### src/rtl/ama_riscv_csr_pkg.sv
// CSR address map, op encodings and read-modify-write helper
// shared by the ama_riscv CSR responder and its counters.
package ama_riscv_csr_pkg;

  localparam logic [11:0] CSR_TOHOST    = 12'h51E;
  localparam logic [11:0] CSR_MCYCLE    = 12'hB00;
  localparam logic [11:0] CSR_MCYCLEH   = 12'hB80;
  localparam logic [11:0] CSR_MINSTRET  = 12'hB02;
  localparam logic [11:0] CSR_MINSTRETH = 12'hB82;
  localparam logic [11:0] CSR_CYCLE     = 12'hC00;
  localparam logic [11:0] CSR_CYCLEH    = 12'hC80;
  localparam logic [11:0] CSR_INSTRET   = 12'hC02;
  localparam logic [11:0] CSR_INSTRETH  = 12'hC82;

  localparam logic [11:0] CSR_RO_MASK   = 12'hC00;

  localparam logic [1:0] CSR_OP_ILL = 2'b00;
  localparam logic [1:0] CSR_OP_RW  = 2'b01;
  localparam logic [1:0] CSR_OP_RS  = 2'b10;
  localparam logic [1:0] CSR_OP_RC  = 2'b11;

  function automatic logic [31:0] csr_alu(
    input logic [1:0]  op,
    input logic [31:0] old,
    input logic [31:0] src
  );
    logic [31:0] res;
    res = src;
    unique case (op)
      CSR_OP_RS: res = old | src;
      CSR_OP_RC: res = old & ~src;
      default:   res = src;
    endcase
    return res;
  endfunction

endpackage

### src/rtl/ama_riscv_csr_counter64.sv
// 64-bit CSR counter with per-half write that
// pre-empts the increment (and carry) in that cycle.
module ama_riscv_csr_counter64 (
  input  logic        clk,
  input  logic        rst,
  input  logic        inc,
  input  logic        we_lo,
  input  logic        we_hi,
  input  logic [31:0] wdata,
  output logic [63:0] cnt
);

  logic [63:0] r_cnt;

  always_ff @(posedge clk) begin
    if (rst) begin
      r_cnt <= '0;
    end else if (we_lo) begin
      r_cnt[31:0] <= wdata;
    end else if (we_hi) begin
      r_cnt[63:32] <= wdata;
    end else if (inc) begin
      r_cnt <= r_cnt + 64'd1;
    end
  end

  assign cnt = r_cnt;

endmodule

### src/rtl/ama_riscv_csr.sv
// EX-stage CSR responder with tohost; counters are built in
// when AMA_RISCV_CSR_COUNTERS_EN is defined.
module ama_riscv_csr
  import ama_riscv_csr_pkg::*;
#(
  parameter logic [11:0] CSR_TOHOST_ADDR = CSR_TOHOST
) (
  input  logic        clk,
  input  logic        rst,
  input  logic        csr_en,
  input  logic        csr_we,
  input  logic        csr_ui,
  input  logic [1:0]  csr_op,
  input  logic [11:0] csr_addr,
  input  logic [4:0]  csr_uimm,
  input  logic [31:0] rs1_data,
  input  logic        csr_kill,
  input  logic        inst_retired,
  output logic [31:0] csr_rdata,
  output logic        csr_illegal,
  output logic [31:0] tohost,
  output logic        tohost_valid
);

  logic        w_acc;
  logic        w_wr_req;
  logic        w_hit;
  logic        w_ro;
  logic        w_illegal;
  logic        w_wr;
  logic        w_sel_tohost;
  logic [31:0] w_src;
  logic [31:0] w_old;
  logic [31:0] w_new;

  logic [31:0] r_rdata;
  logic        r_illegal;
  logic [31:0] r_tohost;
  logic        r_tohost_valid;

`ifdef AMA_RISCV_CSR_COUNTERS_EN
  logic [63:0] w_mcycle;
  logic [63:0] w_minstret;
`else
  logic        w_unused;
  assign w_unused = inst_retired;
`endif

  assign w_acc = csr_en & ~csr_kill;
  assign w_src = csr_ui ? {27'b0, csr_uimm} : rs1_data;
  assign w_ro  = (csr_addr & CSR_RO_MASK) == CSR_RO_MASK;

  // set/clear with a zero source is a pure read
  assign w_wr_req = csr_we &
    ~((csr_op != CSR_OP_RW) & (csr_uimm == 5'd0));

  always_comb begin
    w_hit        = 1'b0;
    w_old        = '0;
    w_sel_tohost = 1'b0;
    unique case (1'b1)
      (csr_addr == CSR_TOHOST_ADDR): begin
        w_hit        = 1'b1;
        w_old        = r_tohost;
        w_sel_tohost = 1'b1;
      end
`ifdef AMA_RISCV_CSR_COUNTERS_EN
      (csr_addr == CSR_MCYCLE),
      (csr_addr == CSR_CYCLE): begin
        w_hit = 1'b1;
        w_old = w_mcycle[31:0];
      end
      (csr_addr == CSR_MCYCLEH),
      (csr_addr == CSR_CYCLEH): begin
        w_hit = 1'b1;
        w_old = w_mcycle[63:32];
      end
      (csr_addr == CSR_MINSTRET),
      (csr_addr == CSR_INSTRET): begin
        w_hit = 1'b1;
        w_old = w_minstret[31:0];
      end
      (csr_addr == CSR_MINSTRETH),
      (csr_addr == CSR_INSTRETH): begin
        w_hit = 1'b1;
        w_old = w_minstret[63:32];
      end
`endif
      default: ;
    endcase
  end

  assign w_illegal = w_acc & (~w_hit |
    (csr_op == CSR_OP_ILL) | (w_ro & w_wr_req));
  assign w_wr  = w_acc & w_wr_req & ~w_illegal;
  assign w_new = csr_alu(csr_op, w_old, w_src);

`ifdef AMA_RISCV_CSR_COUNTERS_EN
  ama_riscv_csr_counter64 u_mcycle (
    .clk   (clk),
    .rst   (rst),
    .inc   (1'b1),
    .we_lo (w_wr & (csr_addr == CSR_MCYCLE)),
    .we_hi (w_wr & (csr_addr == CSR_MCYCLEH)),
    .wdata (w_new),
    .cnt   (w_mcycle)
  );

  ama_riscv_csr_counter64 u_minstret (
    .clk   (clk),
    .rst   (rst),
    .inc   (inst_retired),
    .we_lo (w_wr & (csr_addr == CSR_MINSTRET)),
    .we_hi (w_wr & (csr_addr == CSR_MINSTRETH)),
    .wdata (w_new),
    .cnt   (w_minstret)
  );
`endif

  always_ff @(posedge clk) begin
    if (rst) begin
      r_rdata        <= '0;
      r_illegal      <= 1'b0;
      r_tohost       <= '0;
      r_tohost_valid <= 1'b0;
    end else begin
      r_rdata        <= (w_acc & ~w_illegal) ? w_old : '0;
      r_illegal      <= w_illegal;
      r_tohost_valid <= w_wr & w_sel_tohost;
      if (w_wr & w_sel_tohost) r_tohost <= w_new;
    end
  end

  assign csr_rdata    = r_rdata;
  assign csr_illegal  = r_illegal;
  assign tohost       = r_tohost;
  assign tohost_valid = r_tohost_valid;

endmodule

### config.mk
export PLATFORM = asap7
export DESIGN_NAME = ama_riscv_csr
export DESIGN_NICKNAME = d
export VERILOG_FILES = /design/src/rtl/ama_riscv_csr_pkg.sv /design/src/rtl/ama_riscv_csr_counter64.sv /design/src/rtl/ama_riscv_csr.sv
export SDC_FILE = /design/constraint.sdc
export NUM_CORES = 1
export LEC_CHECK = 0
export BUFFER_PORTS_ARGS = -buffer_cell BUFx3_ASAP7_75t_R
export CAP_MARGIN = 40
export CORE_ASPECT_RATIO = 0.9
export CORE_MARGIN = 2
export CORE_UTILIZATION = 55
export CORNER = BC
export CTS_BUF_LIST = BUFx16f_ASAP7_75t_R
export CTS_CLUSTER_SIZE = 20
export DETAILED_ROUTE_END_ITERATION = 10
export GPL_TIMING_DRIVEN = 1
export PLACE_DENSITY = 0.95
export SLEW_MARGIN = 25
export SYNTH_ARGS = -nofsm -noshare
export SYNTH_HDL_FRONTEND = slang
export SYNTH_SLANG_ARGS = --single-unit
### constraint.sdc
# times in ps, capacitances in fF
create_clock -name clk -period 430 [get_ports clk]
set_input_delay 107.5 -clock clk [delete_from_list [all_inputs] [get_ports clk]]
set_output_delay 107.5 -clock clk [all_outputs]
set_load 0.5 [all_outputs]
Word-level counts from Yosys, hierarchy flattened
Index checks and enable logic that the tools add are counted.

storage, ports and cells
  output and inout bits = 66
  input port bits = 58
  flip-flop bits (word level) = 66
  word-level logic and storage cells = 35

cells by class
  equality and inequality tests = 5
  reduce and logical (&&, ||, !) cells = 3
  muxes and demuxes = 4
  bitwise logic cells = 19

operators with widths
  operator                                                number
  two-way mux 32 bit                                      2
  one-hot mux 32 bit (2 select lines)                     1
  bitwise AND 32 bit                                      1
  inverter 32 bit                                         1
  OR 32 bit                                               1
  equality test 12 x 11 -> 1 bit (second input constant)  1
  bitwise AND 1 bit                                       9
  equality test 2 bit (second input constant)             3
  zero test 5 bit                                         1
  inverter 1 bit                                          5
  zero test 2 bit                                         1
  inequality test 2 x 1 -> 1 bit (second input constant)  1
  OR 1 bit                                                2
  OR reduction 2 bit                                      1
  two-way mux 1 bit                                       1

Depth between registers and ports, before layout
Gate-level depths: netlist (run 1).

  depth after elaboration = 11
  gate-level depth with buffers = 7
  mapped depth without buffers = 5

Worst setup path before layout (run 1)
Ideal clock, no wire load.

  path kind = input-to-reg
  start point = input csr_addr[9]
  end point = register r_tohost[14], in the netlist tohost[14]
  setup time = 15.2 ps
  data required time = 414.8 ps
  buffers on the path = 2
  arrival = 261.5 ps
  stages = 7
  slack = 153.3 ps
  cells stage by stage = OR4x1 OR4x1 OR4x1 BUFx6f BUFx6f NAND2x1 OA211x2

on the way
  longest elaborated chain between the ends = 9
  elaborated cells on any way between the ends = 13
  those cells by class = eq/ne (1); mux (3); bitwise (9)

ends and longest elaborated chain
  what                              RTL line              text
  start, declared                   ama_riscv_csr.sv:14   input logic [11:0] csr_addr,
  equality test 12 x 11 -> 1 bit *  ama_riscv_csr.sv:62   (csr_addr == CSR_TOHOST_ADDR): begin
  two-way mux 1 bit                 ama_riscv_csr.sv:61   unique case (1'b1)
  inverter 1 bit                    ama_riscv_csr.sv:93   assign w_illegal = w_acc & (~w_hit |
  OR 1 bit                          ama_riscv_csr.sv:93
  OR 1 bit                          ama_riscv_csr.sv:94   (csr_op == CSR_OP_ILL) | (w_ro & w_wr_req));
  bitwise AND 1 bit                 ama_riscv_csr.sv:93
  inverter 1 bit                    ama_riscv_csr.sv:95   assign w_wr = w_acc & w_wr_req & ~w_illegal;
  bitwise AND 1 bit                 ama_riscv_csr.sv:95
  bitwise AND 1 bit                 ama_riscv_csr.sv:130  if (w_wr & w_sel_tohost) r_tohost <= w_new;
  end signal, assigned              ama_riscv_csr.sv:130
  end, declared                     ama_riscv_csr.sv:38   logic [31:0] r_tohost;

Mark *: on every way between the ends. The rest lies on a longest branch, timed or not.
A chain may end at the register's enable or synchronous reset.

Worst setup path after layout (run 1)
  start point = input csr_addr[9]
  end point = register r_tohost[2], in the netlist tohost[2]

Same word-level chain as after synthesis.

==> flow_metrics.tcl, run 1 <==
set metrics [dict create \
    status "finished clean" \
    chipWidth_um 13.4 \
    wire_per_inst_um 2.02 \
    r2r_cells 3 \
    drc_errors 0 \
    timing.setup.tns_ps 0 \
    layout_common_cells "BUFx3 (125), INVx1 (72), DFFHQNx1 (66)" \
    dpl-instance-area_sq_um 54.4 \
    slowest_delay_ps 59 \
    r2r-start "tohost[22]" \
    cts-buffers-inserted 9 \
    slew_viol_final 0 \
    clk_latency_ps 36 \
    grt_max_degree 40 \
    diodes 0 \
    r2r-end "tohost[22]" \
    postCtsSetupRepairBufs 0 \
    hold_viol_final 0 \
    drive_gt1_share_pct 37.6 \
    period_needed_ps 313 \
    peakVddDrop_mv 4.69 \
    grt_use_total_pct 7.84 \
    post-route-period-util_pct 72.7 \
    cts_tree "built" \
    grt_pass1_vias 3373 \
    mostFrequentLayoutCell "BUFx3" \
    synth_cells 350 \
    cts_max_path_buffers 2 \
    viasPerCell 6.61 \
    core_area_sq_um 75.7 \
    worstHoldPathType "register to register" \
    nNetsFinal 519 \
    p_leak_nw 36.5 \
    max_freq_mhz 3200 \
    slowest_stage "OR4x2" \
    yosys_warnings 1 \
    cp-start-kind "input pin" \
    final_antenna_net_count 0 \
    first_pass_iters 4 \
    syn2layout_area_growth_pct 31.4 \
    worst_slew_pin_slew_ps 163 \
    finalWeightedCongestion 0.566 \
    cp_max_fo 27 \
    path_class "input pin to register" \
    cts_sinks 66 \
    required_ps 459 \
    dr_total_vias 3468 \
    syn_area_sq_um 43.8 \
    drt_iter0_drc 135 \
    port_buffers 122 \
    fillers 370 \
    hpwl_um 803 \
    setup_viol 0 \
    maxSlewHeadroom_pct 49.1 \
    crit_start "csr_addr[9]" \
    hold_buffers 0 \
    synth_cell_types 21 \
    grt_remaining_overflow 0 \
    synth.avg_cell_area_sq_um 0.125 \
    grt_first_pass_wirelength_mm 1.68 \
    power.density_nw_per_um2 9880 \
    seq_area_frac_synth_pct 43.9 \
    start_util_pct 57.9 \
    root_buffer "BUFx16f" \
    cap_violations 0 \
    fp.dieArea_sq_um 167 \
    rows 30 \
    crit_arrival_ps 342 \
    cts_resized 0 \
    rrSetupSlack_ps 315 \
    crit_path_end "tohost[2]" \
    cts-htree-levels 3 \
    ios 124 \
    path_cells "BUFx3 -> OR4x1 -> OR4x1 -> OR4x2 -> BUFx3 -> AO221x1 -> AND3x1" \
    wl_mm 1.06 \
    rsz0062_at_grt "no" \
    synth_seq_cells 66 \
    cts.clk_slew.worst_paths_ps 8 \
    skew_ps 2.03 \
    stdcell_area_sq_um 57.6 \
    endpoint_kind "register" \
    synth.net_count 408 \
    die_y_um 12.5 \
]
==> how the worst min path moves through the flow <==
stage / startpoint / endpoint / slack, ps / cells past startpoint
after floorplan: tohost[31] / csr_rdata[31] / 43 / 1
after global placement: tohost[30] / csr_rdata[30] / 45 / 1
after detailed placement: tohost[9] / csr_rdata[9] / 45 / 1
after CTS: tohost[29] / csr_rdata[29] / 44 / 1
after global routing: tohost[29] / csr_rdata[29] / 44 / 1
final: tohost[29] / csr_rdata[29] / 43 / 1
==> per-layer routing <==
layer / wire length [um] / GRT usage, %
M7: 0 / 0
M6: 0 / 0
M5: 83 / 3.87
M4: 173 / 5.84
M3: 456 / 14.5
M2: 350 / 14.5
==> sequential cells by signal, indices dropped and copies added, names as in the netlist <==
signal,cells
csr_illegal,1
tohost_valid,1
csr_rdata,32
tohost,32
==> per-stage QoR <==
step           util (%)  setup slack [ps]  hold slack (ps)  instances  total power, mW
4_1_cts            76.1               127             43.9        525            0.569
5_1_grt            76.1               116             43.6        525            0.579
6_report           76.1               117             43.0        525            0.569
3_5_place_dp       71.9              87.7             44.9        510            0.275
3_3_place_gp       71.9              91.4             44.6        510            0.275
2_1_floorplan         -               153             43.3        350            0.256
==> power by group <==
part           leakage, nW  total [mW]  switching (mW)  internal, mW
sequential            10.9       0.234       0.0000454         0.234
combinational         22.5      0.0363          0.0167        0.0195
clock                 3.13       0.299           0.105         0.194
total                 36.5       0.569           0.122         0.447
==> critical path: cells and delay by family <==
kind                   cells  cell delay, ps
AO/OA/AOI/OAI              1              31
AND/OR/NAND/NOR            4             133
buffers and inverters      2              52
==> Yosys cell counts, drive strengths merged <==
cell     n  area (sq um)
AND2     5         0.437
AO221    5         0.729
NAND2   35          3.06
INV     72          3.15
OR3      3         0.262
AO21     5         0.437
AND3     5         0.437
AND4     1         0.102
BUF     26          2.32
AO32    27          3.15
OR4      4         0.408
AOI211   1         0.175
NOR2    39          3.41
OA211   27          3.15
AOI21   27          3.15
OA21     1         0.102
DFFHQN  66          19.2
OAI21    1         0.117
==> area by class of cell <==
cell class	count	area, sq um	share of cell area, %
flip-flops and latches	66	19.2	33.4
multi-input cells	186	19.1	33.2
repair buffers	126	11.1	19.2
inverters	72	3.16	5.49
clock buffers	9	2.89	5.01
well taps	60	1.75	3.04
clock inverters	6	0.350	0.607
==> cell families after synthesis <==
kind of cell,after synthesis,share of synthesized area (%)
and+or+nand+nor,92,18.5
AOI/OAI and AO/OA,94,25.1
buffers and inverters,98,12.5
DFF,66,43.9
No activity file was read; power rests on OpenSTA's default activity.
==> inputs of run 2 (changes only) <==
CORE_UTILIZATION = 46   (was 55)
PLACE_DENSITY = 0.89   (was 0.95)
clock period = 260 ps   (was 430 ps; I/O delays follow)
==> run 2 against run 1 <==
Against the previous run: critical path depth stayed put; highest routed layer unchanged; wire length is 0.47% higher; via count is 1.9% higher; clock-buffer cell count is 1 higher; non-clock buffer count is 9 higher; sequential power is 65% higher; register-to-register slack worse by 160 ps; critical endpoint is now tohost[3]; critical path type unchanged; cell count is 2.7% higher; core utilization is 11 points lower; global-route usage is 1.1 points lower; first-iteration DRC count is 20% lower.
==> flow_metrics.tcl, run 2 (same netlist as run 1, synthesis figures left out) <==
set metrics [dict create \
    grt_remaining_overflow 0 \
    setup_viol 0 \
    status "finished clean" \
    slowest_delay_ps 38 \
    place_ws_ps 17.2 \
    grt_pass1_vias 3343 \
    hold_viol_final 0 \
    diodes 0 \
    power.density_nw_per_um2 16500 \
    port_buffers 122 \
    cts.clk_slew.worst_paths_ps 8 \
    dp.cells 525 \
    hold_slack_ps 37.8 \
    layout_common_cells "BUFx3 (131), INVx1 (73), DFFHQNx1 (66)" \
    nNetsFinal 528 \
    rsz0062_at_grt "no" \
    grt_use_total_pct 6.75 \
    max_freq_mhz 4690 \
    path_cells "BUFx3 -> OR4x1 -> OR4x1 -> OR4x2 -> BUFx6f -> AO221x1 -> AND3x1" \
    cts_resized 0 \
    clk_latency_ps 36 \
    cp-start-kind "input pin" \
    hpwl_um 833 \
    start_util_pct 48.2 \
    grt_first_pass_wirelength_mm 1.67 \
    mostFrequentLayoutCell "BUFx3" \
    final_antenna_net_count 0 \
    core_area_sq_um 90.9 \
    slowest_stage "OR4x2" \
    endpoint_kind "register" \
    hold_buffers 0 \
    p_leak_nw 38.0 \
    skew_ps 1.87 \
    peakVddDrop_mv 7.04 \
    post-route-period-util_pct 82.0 \
    slew_viol_final 0 \
    fillers 459 \
    drc_errors 0 \
    crit_arrival_ps 242 \
    worstHoldPathType "input pin to register" \
    drt_iter0_drc 108 \
    cap_violations 0 \
    required_ps 289 \
    critPathMostFrequentCell "OR4x1" \
    rows 33 \
    fp.dieArea_sq_um 190 \
    die_y_um 13.3 \
    cp_max_fo 25 \
    chipWidth_um 14.3 \
    worst_slew_pin_slew_ps 95.8 \
    period_needed_ps 213 \
    root_buffer "BUFx16f" \
    path_class "input pin to register" \
    cts-htree-levels 3 \
    fin_util_pct 64.8 \
    maxSlewHeadroom_pct 70.1 \
    cts_sinks 66 \
    dr_total_vias 3533 \
    crit_family "simple AND/OR/NAND/NOR gates" \
    viasPerCell 6.55 \
    wire_per_inst_um 1.98 \
    grt_max_degree 33 \
    cts_tree "built" \
    timing.final.ws_setup_ps 46.9 \
    first_pass_iters 4 \
    postCtsSetupRepairBufs 0 \
    fin_cells 539 \
    cts-buffers-inserted 9 \
    timing.setup.tns_ps 0 \
    drive_gt1_share_pct 38.5 \
    dpl-instance-area_sq_um 55.5 \
    cp_num_buf_inv 2 \
    stdcell_area_sq_um 58.9 \
    wl_mm 1.07 \
    syn2layout_area_growth_pct 34.5 \
    finalWeightedCongestion 0.538 \
    cts_max_path_buffers 2 \
    total_power_uw 973 \
    ios 124 \
]
run 2: changes by cell type in the layout (fill, tap and decap cells not counted), sizes merged:
cell,before,now
BUF,135,145
INV,78,76
run 2: layout make-up:
class	count	area, sq um	share of cell area [%]
Timing Repair Buffer	135	12.0	20.4
Clock inverter	4	0.219	0.371
Clock buffer	10	3.21	5.44
Inverter	72	3.16	5.37
Sequential cell	66	19.2	32.6
Multi-Input combinational cell	186	19.1	32.5
Tap cell	66	1.92	3.26
run 2: worst paths after layout:
path	slack, ps	depth (start not counted)	start	end
setup reg to reg	151	3	tohost[21]	tohost[21]
setup / recovery	47	7	csr_addr[9]	tohost[3]
hold reg to reg	44	1	tohost[15]	csr_rdata[15]
hold / removal	38	2	rst	tohost_valid
run 2: power breakdown:
part	internal (mW)	total (mW)	switching, mW	leakage, nW
logic	0.0342	0.0626	0.0283	23.7
registers	0.387	0.387	0.0000818	10.9
clock network	0.352	0.524	0.171	3.38
total	0.773	0.973	0.200	38.0
run 2: worst reg2reg max path, stage by stage, from the launching register on:
cell and delay [ps]:
DFFHQNx1 48, AOI21x1 10, AO32x1 25, OA211x2 22
run 2: per-layer routing:
| metal | up-vias | GRT usage [%] | wire, um |
|---|---|---|---|
| M3 | 265 | 11.7 | 457 |
| M2 | 1803 | 13.5 | 385 |
| M4 | 68 | 4.65 | 151 |
| M5 | 0 | 3.61 | 72 |
| M6 | 0 | 0 | 0 |
| M1 | 1397 | - | - |
| M7 | - | 0 | 0 |
==> inputs of run 3 (changes only) <==
ABC_AREA = 1   (was default)
CORE_UTILIZATION = 54   (was 46)
PLACE_DENSITY = 0.94   (was 0.89)
clock period = 200 ps   (was 260 ps; I/O delays follow)
==> run 3 against run 2 <==
Against the previous run: sequential share of layout area down 6.1 points; synthesized area increased by 29%; via count grew 15%; clock power is 48% higher; die area increased by 7.1%; sequential power up 30%; critical path depth increased by 2; wire length is 16% higher; cell count grew 23%.
==> flow_metrics.tcl, run 3 <==
set metrics [dict create \
    status "finished clean" \
    port_buffers 122 \
    nNetsFinal 648 \
    drive_gt1_share_pct 42.4 \
    syn_area_sq_um 56.7 \
    wirelength_m2_um 420 \
    syn2layout_area_growth_pct 27.9 \
    max_freq_mhz 6360 \
    core_area_sq_um 101 \
    rsz0062_at_grt "no" \
    peakVddDrop_mv 11.8 \
    maxSlewHeadroom_pct 77.1 \
    worst_slew_pin_slew_ps 73.3 \
    drt_iter0_drc 52 \
    cts_max_path_buffers 2 \
    post-route-period-util_pct 78.6 \
    grt_use_total_pct 7.65 \
    ios 124 \
    grt_remaining_overflow 0 \
    clk_latency_ps 36 \
    wire_per_inst_um 1.87 \
    power.density_nw_per_um2 19600 \
    synth_cell_types 22 \
    m4_length_um 160 \
    crit_arrival_ps 182 \
    drc_errors 0 \
    worstHoldPathType "input pin to register" \
    endpoint_kind "register" \
    chipWidth_um 14.8 \
    start_util_pct 56.1 \
    cp_max_fo 21 \
    p_leak_nw 52.0 \
    yosys.area.top_type "DFFHQNx1" \
    m3_length_um 586 \
    cts-htree-levels 3 \
    layout_common_cells "BUFx3 (134), INVx1 (77), DFFHQNx1 (66)" \
    synth.avg_cell_area_sq_um 0.122 \
    hold_viol_final 0 \
    total_power_mw 1.42 \
    rows 35 \
    yosys_warnings 1 \
    cts.clk_slew.worst_paths_ps 9 \
    postCtsSetupRepairBufs 0 \
    seq_area_frac_synth_pct 34.0 \
    synth_cells 464 \
    diodes 0 \
    yosys-top-cells-count "INVx1 (77), DFFHQNx1 (66), OAI21x1 (64)" \
    cts-buffers-inserted 9 \
    path_class "input pin to register" \
    hold_buffers 0 \
    grt_max_degree 28 \
    slew_viol_final 0 \
    finalWeightedCongestion 0.538 \
    timing.setup.tns_ps 0 \
    synth.net_count 522 \
    grt_first_pass_wirelength_mm 2.03 \
    cts_sinks 66 \
    cts_tree "built" \
    die_y_um 13.7 \
    yosys-top-cells-area "DFFHQNx1 (34%), OAI21x1 (13%), NAND2x1 (6.8%)" \
    first_pass_iters 2 \
    setup_viol 0 \
    ys.flop_type "DFFHQNx1" \
    skew_ps 1.94 \
    required_ps 224 \
    cts_resized 0 \
    dr_total_vias 4064 \
    yosys.area.top_type_share_pct 34.0 \
    async_reset_ff_share_pct 0 \
    fillers 494 \
    cp-start-kind "input pin" \
    mostFrequentLayoutCell "BUFx3" \
    root_buffer "BUFx16f" \
    hpwl_mm 1.01 \
    wl_mm 1.24 \
    synth.most_common_cell "INVx1" \
    cap_violations 0 \
    viasPerCell 6.11 \
    grt_pass1_vias 4119 \
    fp.dieArea_sq_um 203 \
    final_antenna_net_count 0 \
    period_needed_ps 157 \
    synth_seq_cells 66 \
]
## run 3: layout make-up
cell class                 count  area (sq um)  share of cell area (%)
clock buffer                  11          3.53                    4.87
clock inverter                 5         0.671                   0.926
inverter                      78          3.44                    4.75
multi-input combinational    292          30.5                    42.1
sequential                    66          19.2                    26.6
tap                           70          2.04                    2.82
timing repair buffer         143          13.0                    18.0
## run 3: routing by layer
layer / track usage (%) / part of all wire (%)
M2: 14.6 / 34
M4: 4.72 / 13
M7: 0 / 0
M5: 3.29 / 5.9
M3: 15.0 / 47
M6: 0 / 0
## run 3: worst paths after layout
| path | to | start | slack [ps] | cells after the start |
|---|---|---|---|---|
| worst max-delay path | tohost[23] | csr_op[0] | 43 | 9 |
| worst max register to register | tohost[2] | tohost[2] | 84 | 6 |
| worst min register to register | csr_rdata[1] | tohost[1] | 46 | 2 |
| worst min-delay path | tohost_valid | rst | 21 | 2 |
## run 3: stage by stage
| step | area, sq um | utilization [%] | instances | setup slack [ps] | hold slack (ps) |
|---|---|---|---|---|---|
| after floorplan | 56.7 | - | 464 | 22.2 | 45.2 |
| after global placement | 68.3 | 67.6 | 649 | 6.61 | 47.5 |
| after detailed placement | 68.3 | 67.6 | 649 | 4.68 | 48.0 |
| after CTS | 72.5 | 71.7 | 665 | 40.4 | 19.5 |
| after global routing | 72.5 | 71.7 | 665 | 37.7 | 18.4 |
| final | 72.5 | 71.7 | 665 | 42.7 | 20.9 |
## run 3: cells by family (layout without fill, tap and decap cells)
family	after synthesis	after routing	synth area share [%]
compound gates	70	70	14.4
buf+inv	106	237	12.2
flops	66	66	34.0
simple gates	222	222	39.4
## run 3: power breakdown
group          switching, mW  total, mW  leakage (nW)  internal, mW
Sequential          0.000100      0.502          10.9         0.502
Clock                  0.262      0.776          3.94         0.515
Combinational         0.0775      0.142          37.2        0.0642
Total                  0.340       1.42          52.0          1.08
## run 3: critical path: stages
cell,delay [ps]
BUFx3,11
INVx1,13
NOR2x2,9
NOR2x1,9
AOI21x1,11
NAND3x2,23
BUFx6f,27
OAI21x1,14
NOR2x2,8
